File: src/rtl/pcie_ecap_pkg.sv
// Shared types and constants for the PCIe extended capability walker.
package pcie_ecap_pkg;

    typedef enum logic [2:0] {
        ST_IDLE  = 3'd0,
        ST_REQ   = 3'd1,
        ST_WAIT  = 3'd2,
        ST_CHECK = 3'd3,
        ST_DONE  = 3'd4
    } state_e;

    typedef enum logic [2:0] {
        ERR_NONE = 3'd0,
        ERR_RSP  = 3'd1,
        ERR_PTR  = 3'd2,
        ERR_LOOP = 3'd3,
        ERR_ONES = 3'd4
    } err_code_e;

    localparam logic [11:0] ECAP_BASE         = 12'h100;
    localparam logic [15:0] ECAP_ID_NULL      = 16'h0000;
    localparam logic [31:0] ECAP_HDR_ALL_ONES = 32'hFFFF_FFFF;

    typedef struct packed {
        logic [11:0] next;
        logic [3:0]  ver;
        logic [15:0] id;
    } ecap_hdr_t;

    // A next pointer must land in extended space and be dword aligned.
    function automatic logic ptr_is_bad(input logic [11:0] p);
        return (p < ECAP_BASE) || (p[1:0] != 2'b00);
    endfunction

endpackage

File: src/rtl/pcie_ext_cap_walker_if.sv
// Config-space dword read channel: valid/ready request, unflow-controlled response.
interface pcie_ext_cap_walker_if;
    logic        rd_req_valid;
    logic        rd_req_ready;
    logic [9:0]  rd_req_addr;
    logic        rd_rsp_valid;
    logic [31:0] rd_rsp_data;
    logic        rd_rsp_err;

    modport master (
        output rd_req_valid, rd_req_addr,
        input  rd_req_ready, rd_rsp_valid, rd_rsp_data, rd_rsp_err
    );

    modport slave (
        input  rd_req_valid, rd_req_addr,
        output rd_req_ready, rd_rsp_valid, rd_rsp_data, rd_rsp_err
    );
endinterface

File: src/rtl/pcie_ecap_target_slot.sv
// One search slot: latched target ID plus its hit flag, offset and version.
module pcie_ecap_target_slot (
    input  logic        clk,
    input  logic        rst,
    input  logic        clear_i,
    input  logic [15:0] id_i,
    input  logic        match_i,
    input  logic [11:0] offset_i,
    input  logic [3:0]  ver_i,
    output logic [15:0] id_o,
    output logic        found_o,
    output logic [11:0] offset_o,
    output logic [3:0]  ver_o
);
    logic [15:0] id_q;
    logic        found_q;
    logic [11:0] offset_q;
    logic [3:0]  ver_q;

    // Latch the target at walk start; record the first matching header only.
    always_ff @(posedge clk) begin
        if (rst) begin
            id_q     <= 16'h0000;
            found_q  <= 1'b0;
            offset_q <= 12'h000;
            ver_q    <= 4'h0;
        end else if (clear_i) begin
            id_q     <= id_i;
            found_q  <= 1'b0;
            offset_q <= 12'h000;
            ver_q    <= 4'h0;
        end else if (match_i) begin
            found_q  <= 1'b1;
            offset_q <= offset_i;
            ver_q    <= ver_i;
        end
    end

    assign id_o     = id_q;
    assign found_o  = found_q;
    assign offset_o = offset_q;
    assign ver_o    = ver_q;
endmodule

File: src/rtl/pcie_ext_cap_walker.sv
// PCIe extended capability list walker. Optional build macro:
// PCIE_ECAP_EARLY_EXIT_EN - stop as soon as every enabled target is found.
module pcie_ext_cap_walker
    import pcie_ecap_pkg::*;
#(
    parameter int          NUM_TARGETS  = 4,
    parameter int          MAX_HOPS     = 48,
    parameter logic [11:0] START_OFFSET = ECAP_BASE
) (
    input  logic                      clk,
    input  logic                      rst,
    input  logic                      start,
    input  logic [NUM_TARGETS*16-1:0] target_id,
    output logic                      busy,
    output logic                      done,
    pcie_ext_cap_walker_if.master     rd,
    output logic [NUM_TARGETS-1:0]    found,
    output logic [NUM_TARGETS*12-1:0] found_offset,
    output logic [NUM_TARGETS*4-1:0]  found_version,
    output logic                      err,
    output logic [2:0]                err_code,
    output logic [5:0]                hop_count
);
    localparam logic [9:0] START_DW = START_OFFSET[11:2];

    state_e     state_q, state_d;
    logic [11:0] cur_off_q, cur_off_d;
    ecap_hdr_t  hdr_q, hdr_d;
    logic       rsp_err_q, rsp_err_d;
    logic [5:0] hop_q, hop_d, hop_inc_s;
    err_code_e  err_code_q, err_code_d, chk_code_s;
    logic       req_valid_q, req_valid_d;
    logic [9:0] addr_q, addr_d;
    logic       busy_q, done_q, err_q;
    logic       chk_end_s, chk_hop_s, clear_s, match_s;
    logic [15:0] slot_id_s [NUM_TARGETS];
    logic [NUM_TARGETS-1:0] found_s, hit_s;

    assign hop_inc_s = hop_q + 6'd1;

    for (genvar g = 0; g < NUM_TARGETS; g++) begin : g_slot
        pcie_ecap_target_slot u_slot (
            .clk      (clk),
            .rst      (rst),
            .clear_i  (clear_s),
            .id_i     (target_id[16*g +: 16]),
            .match_i  (match_s && hit_s[g]),
            .offset_i (cur_off_q),
            .ver_i    (hdr_q.ver),
            .id_o     (slot_id_s[g]),
            .found_o  (found_s[g]),
            .offset_o (found_offset[12*g +: 12]),
            .ver_o    (found_version[4*g +: 4])
        );
    end

    // A slot hits when it is enabled, still searching and its ID equals the header ID.
    always_comb begin
        for (int i = 0; i < NUM_TARGETS; i++) begin
            hit_s[i] = (slot_id_s[i] != ECAP_ID_NULL) && !found_s[i] && (slot_id_s[i] == hdr_q.id);
        end
    end

`ifdef PCIE_ECAP_EARLY_EXIT_EN
    logic all_found_s;

    // True when no enabled slot remains unfound after this header's hits.
    always_comb begin
        all_found_s = 1'b1;
        for (int i = 0; i < NUM_TARGETS; i++) begin
            if ((slot_id_s[i] != ECAP_ID_NULL) && !found_s[i] && !hit_s[i]) begin
                all_found_s = 1'b0;
            end else begin
                all_found_s = all_found_s;
            end
        end
    end
`endif

    // Evaluate the registered header in priority order: error, end or follow.
    always_comb begin
        chk_code_s = ERR_NONE;
        chk_end_s  = 1'b1;
        chk_hop_s  = 1'b0;
        if (rsp_err_q) begin
            chk_code_s = ERR_RSP;
        end else if (hdr_q == ECAP_HDR_ALL_ONES) begin
            chk_code_s = ERR_ONES;
        end else if ((hdr_q == 32'h0000_0000) && (cur_off_q == START_OFFSET)) begin
            chk_end_s = 1'b1;
        end else begin
            chk_hop_s = 1'b1;
`ifdef PCIE_ECAP_EARLY_EXIT_EN
            if (all_found_s) begin
                chk_end_s = 1'b1;
            end else
`endif
            if (hdr_q.next == 12'h000) begin
                chk_end_s = 1'b1;
            end else if (ptr_is_bad(hdr_q.next)) begin
                chk_code_s = ERR_PTR;
            end else if (hop_inc_s == 6'(MAX_HOPS)) begin
                chk_code_s = ERR_LOOP;
            end else begin
                chk_end_s = 1'b0;
            end
        end
    end

    // State register plus datapath registers.
    always_ff @(posedge clk) begin
        if (rst) begin
            state_q     <= ST_IDLE;
            cur_off_q   <= 12'h000;
            hdr_q       <= 32'h0000_0000;
            rsp_err_q   <= 1'b0;
            hop_q       <= 6'd0;
            err_code_q  <= ERR_NONE;
            req_valid_q <= 1'b0;
            addr_q      <= 10'd0;
            busy_q      <= 1'b0;
            done_q      <= 1'b0;
            err_q       <= 1'b0;
        end else begin
            state_q     <= state_d;
            cur_off_q   <= cur_off_d;
            hdr_q       <= hdr_d;
            rsp_err_q   <= rsp_err_d;
            hop_q       <= hop_d;
            err_code_q  <= err_code_d;
            req_valid_q <= req_valid_d;
            addr_q      <= addr_d;
            busy_q      <= (state_d != ST_IDLE);
            done_q      <= (state_d == ST_DONE);
            err_q       <= (err_code_d != ERR_NONE);
        end
    end

    // Next-state logic.
    always_comb begin
        state_d = state_q;
        case (state_q)
            ST_IDLE:  state_d = start ? ST_REQ : ST_IDLE;
            ST_REQ:   state_d = rd.rd_req_ready ? ST_WAIT : ST_REQ;
            ST_WAIT:  state_d = rd.rd_rsp_valid ? ST_CHECK : ST_WAIT;
            ST_CHECK: state_d = chk_end_s ? ST_DONE : ST_REQ;
            ST_DONE:  state_d = ST_IDLE;
            default:  state_d = ST_IDLE;
        endcase
    end

    // Datapath next values and slot control strobes per state.
    always_comb begin
        cur_off_d   = cur_off_q;
        hdr_d       = hdr_q;
        rsp_err_d   = rsp_err_q;
        hop_d       = hop_q;
        err_code_d  = err_code_q;
        req_valid_d = 1'b0;
        addr_d      = addr_q;
        clear_s     = 1'b0;
        match_s     = 1'b0;
        case (state_q)
            ST_IDLE: begin
                if (start) begin
                    clear_s     = 1'b1;
                    cur_off_d   = START_OFFSET;
                    hop_d       = 6'd0;
                    err_code_d  = ERR_NONE;
                    req_valid_d = 1'b1;
                    addr_d      = START_DW;
                end else begin
                    req_valid_d = 1'b0;
                end
            end
            ST_REQ: begin
                req_valid_d = !rd.rd_req_ready;
            end
            ST_WAIT: begin
                if (rd.rd_rsp_valid) begin
                    hdr_d     = ecap_hdr_t'(rd.rd_rsp_data);
                    rsp_err_d = rd.rd_rsp_err;
                end else begin
                    hdr_d     = hdr_q;
                end
            end
            ST_CHECK: begin
                err_code_d = chk_code_s;
                if (chk_hop_s) begin
                    hop_d   = hop_inc_s;
                    match_s = 1'b1;
                end else begin
                    hop_d   = hop_q;
                end
                if (!chk_end_s) begin
                    cur_off_d   = hdr_q.next;
                    req_valid_d = 1'b1;
                    addr_d      = hdr_q.next[11:2];
                end else begin
                    req_valid_d = 1'b0;
                end
            end
            default: begin
                req_valid_d = 1'b0;
            end
        endcase
    end

    assign busy            = busy_q;
    assign done            = done_q;
    assign rd.rd_req_valid = req_valid_q;
    assign rd.rd_req_addr  = addr_q;
    assign found           = found_s;
    assign err             = err_q;
    assign err_code        = err_code_q;
    assign hop_count       = hop_q;
endmodule

File: src/flat_wrapper.sv
// flat-port wrapper written by rule: the top's interface ports become plain ports
module pcie_ext_cap_walker_flat import pcie_ecap_pkg::*;
#(
    parameter int          NUM_TARGETS  = 4,
    parameter int          MAX_HOPS     = 48,
    parameter logic [11:0] START_OFFSET = ECAP_BASE
)
  (clk, rst, start, target_id, busy, done, found, found_offset, found_version, err, err_code, hop_count, rd_rd_req_valid, rd_rd_req_addr, rd_rd_req_ready, rd_rd_rsp_valid, rd_rd_rsp_data, rd_rd_rsp_err);
  pcie_ext_cap_walker_if rd_i ();
  input  logic clk;
  input  logic rst;
  input  logic start;
  input  logic [NUM_TARGETS*16-1:0] target_id;
  output logic busy;
  output logic done;
  output logic [NUM_TARGETS-1:0] found;
  output logic [NUM_TARGETS*12-1:0] found_offset;
  output logic [NUM_TARGETS*4-1:0] found_version;
  output logic err;
  output logic [2:0] err_code;
  output logic [5:0] hop_count;
  output wire logic [$bits(rd_i.rd_req_valid)-1:0] rd_rd_req_valid;
  output wire logic [$bits(rd_i.rd_req_addr)-1:0] rd_rd_req_addr;
  input wire logic [$bits(rd_i.rd_req_ready)-1:0] rd_rd_req_ready;
  input wire logic [$bits(rd_i.rd_rsp_valid)-1:0] rd_rd_rsp_valid;
  input wire logic [$bits(rd_i.rd_rsp_data)-1:0] rd_rd_rsp_data;
  input wire logic [$bits(rd_i.rd_rsp_err)-1:0] rd_rd_rsp_err;
  assign rd_rd_req_valid = rd_i.rd_req_valid;
  assign rd_rd_req_addr = rd_i.rd_req_addr;
  assign rd_i.rd_req_ready = rd_rd_req_ready;
  assign rd_i.rd_rsp_valid = rd_rd_rsp_valid;
  assign rd_i.rd_rsp_data = rd_rd_rsp_data;
  assign rd_i.rd_rsp_err = rd_rd_rsp_err;
  pcie_ext_cap_walker #(.NUM_TARGETS(NUM_TARGETS), .MAX_HOPS(MAX_HOPS), .START_OFFSET(START_OFFSET)) u_core (.clk(clk), .rst(rst), .start(start), .target_id(target_id), .busy(busy), .done(done), .rd(rd_i), .found(found), .found_offset(found_offset), .found_version(found_version), .err(err), .err_code(err_code), .hop_count(hop_count));
endmodule
File: config.mk
export PLATFORM = ihp-sg13g2
export DESIGN_NAME = pcie_ext_cap_walker_flat
export DESIGN_NICKNAME = d
export VERILOG_FILES = /design/src/rtl/pcie_ecap_pkg.sv /design/src/rtl/pcie_ext_cap_walker_if.sv /design/src/rtl/pcie_ecap_target_slot.sv /design/src/rtl/pcie_ext_cap_walker.sv /design/src/flat_wrapper.sv
export SDC_FILE = /design/constraint.sdc
export NUM_CORES = 1
export LEC_CHECK = 0
export ABC_AREA = 1
export BUFFER_PORTS_ARGS = -buffer_cell sg13g2_buf_1
export CELL_PAD_IN_SITES_DETAIL_PLACEMENT = 1
export CELL_PAD_IN_SITES_GLOBAL_PLACEMENT = 1
export CORE_ASPECT_RATIO = 1.5
export CORE_MARGIN = 20
export CORE_UTILIZATION = 45
export CTS_CLUSTER_SIZE = 4
export DETAILED_ROUTE_END_ITERATION = 10
export GPL_TIMING_DRIVEN = 0
export PLACE_DENSITY_LB_ADDON = 0.1
export SLEW_MARGIN = 20
export SYNTH_ARGS = -nofsm -noshare
export SYNTH_HDL_FRONTEND = slang
export SYNTH_SLANG_ARGS = --single-unit
File: constraint.sdc
create_clock -name clk -period 1.7 [get_ports clk]
set_clock_uncertainty 0.15 [all_clocks]
set_input_delay 0.085 -clock clk [delete_from_list [all_inputs] [get_ports clk]]
set_output_delay 0.085 -clock clk [all_outputs]
set_load 0.05 [all_outputs]
* Word-level counts from Yosys, hierarchy flattened
Index checks and enable logic that the tools add are counted.
** Storage, ports and cells
- Flip-flop bits (word level) :: 203
- Input port bits :: 102
- Output and inout bits :: 91
** Operators by class
- Add/sub/neg operators :: 1
- Magnitude comparators :: 1
- Equal/unequal tests :: 14
- Multiplexer cells :: 37
- Reduce and logical (&&, ||, !) cells :: 34
** Operator list (number)
- == test 16 bit :: 4
- nonzero test 16 bit :: 4
- == test 32 bit, second input constant :: 1
- zero test 32 bit :: 1
- two-way mux 12 bit :: 2
- one-hot mux 12 bit (2 select lines) :: 1
- two-way mux 3 bit :: 7
- two-way mux 10 bit :: 2
- one-hot mux 10 bit (2 select lines) :: 1
- two-way mux 1 bit :: 16
- logical AND 1 bit :: 13
- == test 12 x 9 -> 1 bit, second input constant :: 1
- zero test 12 bit :: 1
- < comparator 12 x 9 -> 1 bit, second input constant :: 1
- two-way mux 6 bit :: 2
- one-hot mux 3 bit (4 select lines) :: 1
- one-hot mux 6 bit (2 select lines) :: 1
- adder 6 x 1 -> 6 bit, second input constant :: 1
- == test 3 x 2 -> 1 bit, second input constant :: 2
- == test 6 bit, second input constant :: 1
- one-hot mux 3 bit (2 select lines) :: 1
- AND reduction 3 bit :: 2
- nonzero test 3 bit :: 2
- zero test 1 bit :: 5
- other kinds (11) :: 14

* Depth between registers and ports, before layout
Gate-level depths: netlist of run 1.
- Depth in word-level cells :: 11
- Mapped depth :: 14
- Mapped depth without buffers :: 11

* By module
A second synthesis of run 1 with hierarchy kept.
** Second synthesis, totals
- Cells, all modules :: 1136
- Area, all modules :: 17985.0 µm²
** Modules (own cells, without submodules)
- pcie_ecap_target_slot :: times used 4, cells each 145, area each 2674.4 µm², seq. area each 1616.6 µm²
- pcie_ext_cap_walker :: times used 1, cells each 556, area each 7287.3 µm², seq. area each 2939.3 µm²

* Worst setup path after synthesis of run 1
Ideal clock, no wire load.
- Path type :: reg2reg
- From :: register, netlist name u_core.done
- To :: register u_core.g_slot[0].u_slot.offset_q[10]
- Setup time :: 119 ps
- Arrival :: 1150 ps
- Required time :: 1431 ps
- Setup slack :: 280 ps
- Cell stages (with the launch flop) :: 11
- Clock period less this slack :: 1420 ps
- Cells stage by stage :: dfrbpq_1 inv_1 nand3_1 nor2_2 nand2_2 nor2_1 buf_8 nand2_2 buf_8 nand2b_2 nor2b_2
** RTL lines
- end signal: assignment :: RTL line pcie_ecap_target_slot.sv:34 : offset_q <= offset_i;
- end: declaration :: RTL line pcie_ecap_target_slot.sv:17 : logic [11:0] offset_q;

* Worst setup path in the final report of run 1
- From :: register u_core.hdr_q[26] (netlist bit)
- To :: register u_core.g_slot[0].u_slot.offset_q[6]
** Between the ends
- Longest elaborated chain between the ends :: 8
- Elaborated cells between the ends (all ways) :: 9
- Those cells by class :: eq/ne (1); mux (5); reduce/logical (3)
** Ends and longest elaborated chain
- start: declaration :: RTL line pcie_ext_cap_walker.sv:28 : ecap_hdr_t hdr_q, hdr_d;
- start signal: assignment :: RTL line pcie_ext_cap_walker.sv:127 : hdr_q <= hdr_d;
- zero test 32 bit :: RTL line pcie_ext_cap_walker.sv:89 : end else if ((hdr_q == 32'h0000_0000) && (cur_off_q == START_OFFSET)) begin
- logical AND 1 bit :: RTL line pcie_ext_cap_walker.sv:89
- two-way mux 1 bit :: RTL line pcie_ext_cap_walker.sv:89
- two-way mux 1 bit * :: RTL line pcie_ext_cap_walker.sv:87 : end else if (hdr_q == ECAP_HDR_ALL_ONES) begin
- two-way mux 1 bit * :: RTL line pcie_ext_cap_walker.sv:85 : if (rsp_err_q) begin
- two-way mux 1 bit * :: RTL line pcie_ext_cap_walker.sv:189 : if (chk_hop_s) begin
- two-way mux 1 bit * :: RTL line pcie_ext_cap_walker.sv:163 : case (state_q)
- logical AND 1 bit * :: RTL line pcie_ext_cap_walker.sv:47 : .match_i (match_s && hit_s[g]),
Every way passes the cells marked *; elsewhere a longest branch is shown, timed or not.
A chain may end at the register's enable or synchronous reset.

==> flow_summary.toml, run 1 <==
[detailed_routing]
vias = 10890
firstDrtPassIters = 4
wirelength_um = 59150
post-route-drc-count = 0
via_per_inst = 5.584
post_drt_wl_per_cell_um = 30.33
drtAntennaViolNets = 0
initialDrtViolationCount = 747

[global_route]
antenna_found_initial = 1
grt_pass1_vias = 10980
grt_usage = 0.1264
grt_max_degree = 17
grt_first_pass_wirelength_um = 86050
gr-total-overflow = 0

[status]
status = "finished, violations left"
violations = "max-fanout violations"

[cts]
clk_pin_slew_ns = 0.03
cts_root_buf = "buf_8"
cts_htree_levels = 5
cts_max_path_buffers = 3
clock-sinks = 192
cts_buffers = 49
clk_latency_ns = 0.38
cts_tree = "done"

[floorplan]
die_area_um2 = 61990
ios = 193
die_w_um = 210.1
coreArea_um2 = 42270
die_y_um = 295.1
initial_core_util = 0.4618
rows = 66
tap_cells = 0

[sta]
hold_violations = 0
finalCritPeriodShare = 0.9818
worst_slew_pin_slew_ns = 0.2520
drv_fanout = 1
slew_viol_final = 0
fin_crit_ns = 1.669
hold_ws_ns = 0.09529
fin_ws_ns = 0.03087
setup_violations = 0
rsz0062_at_grt = "true"
max_freq_ghz = 0.5991
relSlewSlack = 0.8995

[placed_design]
post-dp-hpwl_um = 43370
dpl_worst_slack_ns = -0.2998
placedCellCount = 1768
port_buffers = 191
gp_congestion = 0.5487

[worst_setup_path]
cp.arrival_ns = 1.78
path_class = "register to register"
startpoint = "u_core.hdr_q[26]"
reg2reg_from = "u_core.hdr_q[26]"
required_ns = 1.81
end_kind = "register"
crit_fanout = 8
crit_path_start_kind = "register"

[final_layout]
syn_to_final_growth_pct = 36.23
nets = 2054
most-common-layout-cells = "297 x buf_1, 220 x nand2_1, 192 x tiehi"
fillers = 2944
stdcell_count = 1950
drive_above_1_share = 0.1523
antenna_cells = 0
final_common_cell = "buf_1"

[run]
max_cap_violations = 0

[pwr]
power_mw = 12.07
peakVddDrop_mv = 21.14
power_density_nw_per_um2 = 453.7
p_leak_nw = 948.7

[hold_path]
hold_path.class = "input pin to register"
hp-start = "start"

[yosys]
yosysWarnings = 1
yosysSeqAreaShare = 0.4818
yosys.area.top_type = "dfrbpq_1"
syn_avg_cell_area_um2 = 14.72
ys_ff_latch = 192
synth_cells = 1326
synth_cell_types = 26
synthTopCellsByArea = "dfrbpq_1 48%, nand2_1 8.9%, a21oi_1 6.0%"
syn-cell-area_um2 = 19520
synth.top_cell.area_share = 0.4818
## area by class of cell
class	count	area, um^2	area share
sequential	192	9426	0.3544
multi-input combinational	912	8192	0.3080
timing repair buffer	384	4019	0.1511
clock buffer	49	1504	0.05656
tie	192	1393	0.05239
buffer	94	1219	0.04585
inverter	127	841.9	0.03166
## logic make-up after synthesis
| family | Yosys count | share of synthesized area |
|---|---|---|
| AND/OR/NAND/NOR | 653 | 0.2880 |
| AO/OA/AOI/OAI | 242 | 0.1125 |
| buffers and inverters | 221 | 0.1047 |
| flip-flops | 192 | 0.4818 |
| XOR/XNOR | 17 | 0.01264 |
| other | 1 | 0.0003717 |
## flip-flops by register name, indices dropped and copies added (netlist names)
name	cells
u_core.g_slot.u_slot.id_o	64
u_core.g_slot.u_slot.offset_o	48
u_core.hdr_q	32
u_core.g_slot.u_slot.ver_o	16
u_core.cur_off_q	11
u_core.hop_count	6
u_core.g_slot.u_slot.found_o	4
u_core.err_code	3
u_core.state_q	2
u_core.busy	1
u_core.done	1
u_core.err	1
u_core.rd.rd_req_addr	1
u_core.rd.rd_req_valid	1
u_core.rsp_err_q	1
## worst max-delay path, cell delays in order, from the launching register on
cell and delay [ns]:
dfrbpq_1 0.21, nor2_1 0.10, nand2_2 0.08, nor2_2 0.09, nand2_2 0.10, nor3_2 0.12, nor2_2 0.05, buf_8 0.09
buf_16 0.08, buf_8 0.09, buf_8 0.08, buf_4 0.10, nand3_1 0.08, nand2_2 0.08, nor2b_2 0.05
## routing by layer
metal | share of wire | wire length (um) | track usage
Metal2 | 0.56 | 33280 | 0.3592
Metal3 | 0.37 | 21650 | 0.1625
Metal5 | 0.00057 | 34 | 0
Metal4 | 0.071 | 4176 | 0.009661
## stage by stage
| step | setup TNS, ns | util | area [um^2] |
|---|---|---|---|
| 2_1_floorplan | 0 | - | 20910 |
| 3_3_place_gp | 0 | 0.5274 | 22300 |
| 3_5_place_dp | -16.49 | 0.5377 | 22730 |
| 4_1_cts | 0 | 0.6177 | 26110 |
| 5_1_grt | -0.5871 | 0.6292 | 26600 |
| 6_report | 0 | 0.6292 | 26600 |
## synthesized netlist by cell type (all sizes together)
master and count:
nor2 165, nor3 14, dfrbpq 192, xor2 13, tiehi 1, nor2b 66
nand2 255, o21ai 112, inv 127, nand2b 66, buf 94, and2 2
nand3 85, a21oi 130, xnor2 4
## where the power goes
part / total (mW) / internal, mW / switching [mW]
registers: 6.49 / 6.37 / 0.116
logic: 1.36 / 0.543 / 0.818
clock network: 4.22 / 2.79 / 1.43
total: 12.1 / 9.71 / 2.36
## path summary, 6_finish.rpt
kind                                                             to  slack, ns  cells after the start
worst max-delay path            u_core.g_slot[0].u_slot.offset_o[6]       0.03                     14
worst max register to register  u_core.g_slot[0].u_slot.offset_o[6]       0.03                     14
worst min register to register               u_core.rd.rd_req_valid       0.17                      1
worst min-delay path                             u_core.err_code[2]        0.1                      6
## timing repair
action                                  in CTS  in global routing
endpoints found under the hold margin      108                  0
pin swaps                                    3                 14
gates resized for setup                     39                 67
endpoints found under the setup margin      79                 94
hold buffers                               105                  0
setup buffers                                7                 21
Note: power is estimated with default switching activity, not from simulation.
==> run 2: changes to the inputs <==
ABC_AREA = 0   (was 1)
==> run 2 against run 1 <==
The run ends with max-fanout violations, negative setup slack unresolved; fmax shrank 10%; synthesized area shrank 12%; sequential power shrank 2%; wire length shrank 8.0%; global-route usage shrank 0.24 points; via count shrank 11%; utilization grew 5.3 points; hold slack lost 0.0040 ns; critical path depth shrank 2; first-iteration DRC count shrank 23%; sequential cell count is the same; synthesized cell count shrank 23%.
==> flow_summary.toml, run 2 <==
[hold_path]
hold_path.class = "input pin to register"
min_to = "u_core.g_slot[0].u_slot.id_o[9]"
holdPathStages = 4
hp-start = "target_id[9]"

[yosys]
syn_avg_cell_area_um2 = 16.97
yosys.area.top_type = "dfrbpq_1"
synth_compound_area_frac = 0.08784
synth.top_cell.area_share = 0.5460
ys_ff_latch = 192
synth-simple-area-share = 0.2261
synth_comb_area_leader = "simple AND/OR/NAND/NOR gates"
yosysSeqAreaShare = 0.5460
yosysMostFrequentCell = "nand2_1"
synth_cell_types = 31
yosysWarnings = 1
synthXorXnorAreaFrac = 0.05140
syn-cell-area_um2 = 17230
synthTopCellsByArea = "dfrbpq_1 55%, nand2_1 10%, a21oi_1 8.1%"
synthMuxAreaShare = 0.03476
netlist_top_cells_count = "244 x nand2_1, 192 x dfrbpq_1, 154 x a21oi_1"
synth_cells = 1015
synthFlopType = "dfrbpq_1"

[status]
violations = "max-fanout violations, negative setup slack"
status = "finished, violations left"

[cts]
clk_latency_ns = 0.38
cts_tree = "done"
cts_root_buf = "buf_8"
cts_htree_levels = 5
cts_buffers = 49
cts_max_path_buffers = 3
clk_pin_slew_ns = 0.03
clock-sinks = 192

[pwr]
clkPwrFrac = 0.363
peakVddDrop_mv = 11.76
p_switching_mw = 2.065
switching_share = 0.1778
power_density_nw_per_um2 = 455.9
p_seq_frac = 0.549
comb_power_share = 0.087
intPower_mw = 9.549
p_leak_nw = 744.5

[floorplan]
die_area_um2 = 55860
ios = 193
initial_core_util = 0.4612
tap_cells = 0
coreArea_um2 = 37350
die_w_um = 199.8
rows = 62
die_y_um = 279.6

[worst_setup_path]
crit_fanout = 8
slowest_delay_ns = 0.21
cp.arrival_ns = 1.96
crit_chain = "buf_8 -> nor4_2 -> nand4_1 -> nor4_2 -> buf_1 -> or2_1 -> buf_8 -> nor4_2 -> buf_2 -> buf_8 -> buf_16 -> mux2_1"
crit_path_start_kind = "register"
path_class = "register to register"
rr_worst_depth = 12
reg2reg_from = "u_core.hdr_q[5]"
regToRegEndpoint = "u_core.g_slot[3].u_slot.offset_o[3]"
r2r_setup_slack_ns = -0.16
crit_family = "simple AND/OR/NAND/NOR gates"
required_ns = 1.80
crit_buf_inv = 6
slowest_stage = "nor4_2"
end_kind = "register"

[global_route]
grt_pass1_vias = 9895
gr-total-overflow = 0
grt_max_degree = 17
grt_first_pass_wirelength_um = 76740
antenna_found_initial = 0
grt_usage = 0.1240

[final_layout]
largest_reg_flops = 64
antenna_cells = 0
drive_above_1_share = 0.1145
final_common_cell = "buf_1"
fillers = 2392
finalInstanceArea_um2 = 25480
most-common-layout-cells = "348 x buf_1, 237 x nand2_1, 192 x tiehi"
final_core_util = 0.6821
syn_to_final_growth_pct = 47.89
nets = 1789
stdcell_count = 1686

[detailed_routing]
post_drt_wl_per_cell_um = 32.27
wirelength_um = 54400
initialDrtViolationCount = 575
via_per_inst = 5.756
firstDrtPassIters = 5
wl_metal2_um = 31130
drtAntennaViolNets = 0
dr_wl_metal3_um = 20260
route.metal4.wl_um = 3020
post-route-drc-count = 0
vias = 9705

[placed_design]
gp_congestion = 0.5315
placedCellCount = 1452
post-dp-hpwl_um = 36500
port_buffers = 191
place_area_um2 = 20400

[sta]
rsz0062_at_grt = "true"
slew_viol_final = 0
fin_crit_ns = 1.861
setup_violations = 74
fin_tns_setup_ns = -6.563
drv_fanout = 1
finalCritPeriodShare = 1.095
hold_ws_ns = 0.09124
relSlewSlack = 0.8880
fin_ws_ns = -0.1608
worst_slew_pin_slew_ns = 0.2807
hold_violations = 0
max_freq_ghz = 0.5374

[run]
max_cap_violations = 0
## run 2: power by group through the flow
stage / sequential (mW) / clock, mW / combinational, mW
global placement: 6.42 / 0 / 0.647
finish: 6.38 / 4.22 / 1.01
CTS: 6.37 / 4.23 / 0.916
floorplan: 6.40 / 0 / 0.437
detailed placement: 6.42 / 0 / 0.706
global route: 6.38 / 4.44 / 1.10
## run 2: cells by family (layout without fill, tap and decap cells)
family / after synthesis / in the layout
other: 1 / 192
and+or+nand+nor: 452 / 452
xor gates and xnor gates: 61 / 61
buffers and inverters: 110 / 590
muxes: 33 / 33
AOI/OAI and AO/OA: 166 / 166
DFF: 192 / 192
## run 2: area by class of cell
type / count / area, um^2 / share of cell area
tie: 192 / 1393 / 0.05470
clock buffer: 50 / 1511 / 0.05933
multi-input combinational: 712 / 7210 / 0.2830
buffer: 86 / 1076 / 0.04223
sequential: 192 / 9448 / 0.3708
inverter: 11 / 59.88 / 0.002350
timing repair buffer: 443 / 4777 / 0.1875
## run 2: metal layers
layer   global-route usage  part of all wire  vias up
Metal5                   0                 0        -
Metal4            0.003338             0.056        0
Metal2              0.3508              0.57     4666
Metal1                   -                 -     4703
Metal3              0.1630              0.37      336
## run 2: through the flow
step                setup WS (ns)  total power, mW
finish                    -0.1608            11.62
global route              -0.2887            11.93
CTS                      -0.05665            11.52
detailed placement        -0.7483            7.125
global placement          -0.3676            7.063
floorplan                -0.06638            6.832
## run 2: tightest hold or removal path, cell delays in order
cell	delay (ns)
dlygate4sd3_1	0.36
buf_1	0.07
nand2_1	0.03
a21oi_1	0.05
## run 2: how the worst max path moves through the flow
stage	endpoint	depth (start not counted)	slack, ns	from
after floorplan	u_core.g_slot[3].u_slot.offset_o[0]	10	-0.07	u_core.done
after global placement	u_core.g_slot[3].u_slot.ver_o[1]	9	-0.37	u_core.hdr_q[19]
after detailed placement	u_core.g_slot[3].u_slot.ver_o[0]	12	-0.75	u_core.state_q[0]
after CTS	u_core.g_slot[2].u_slot.offset_o[9]	12	-0.06	u_core.hdr_q[7]
after global routing	u_core.g_slot[3].u_slot.offset_o[3]	12	-0.29	u_core.hdr_q[5]
final	u_core.g_slot[3].u_slot.offset_o[3]	12	-0.16	u_core.hdr_q[5]
## run 2: what timing repair did
action / CTS / global route
hold buffers: 110 / 0
pin swaps: 26 / 35
resized for setup: 117 / 78
setup buffers: 57 / 33
setup endpoints to repair: 169 / 130
endpoints found under the hold margin: 103 / 0
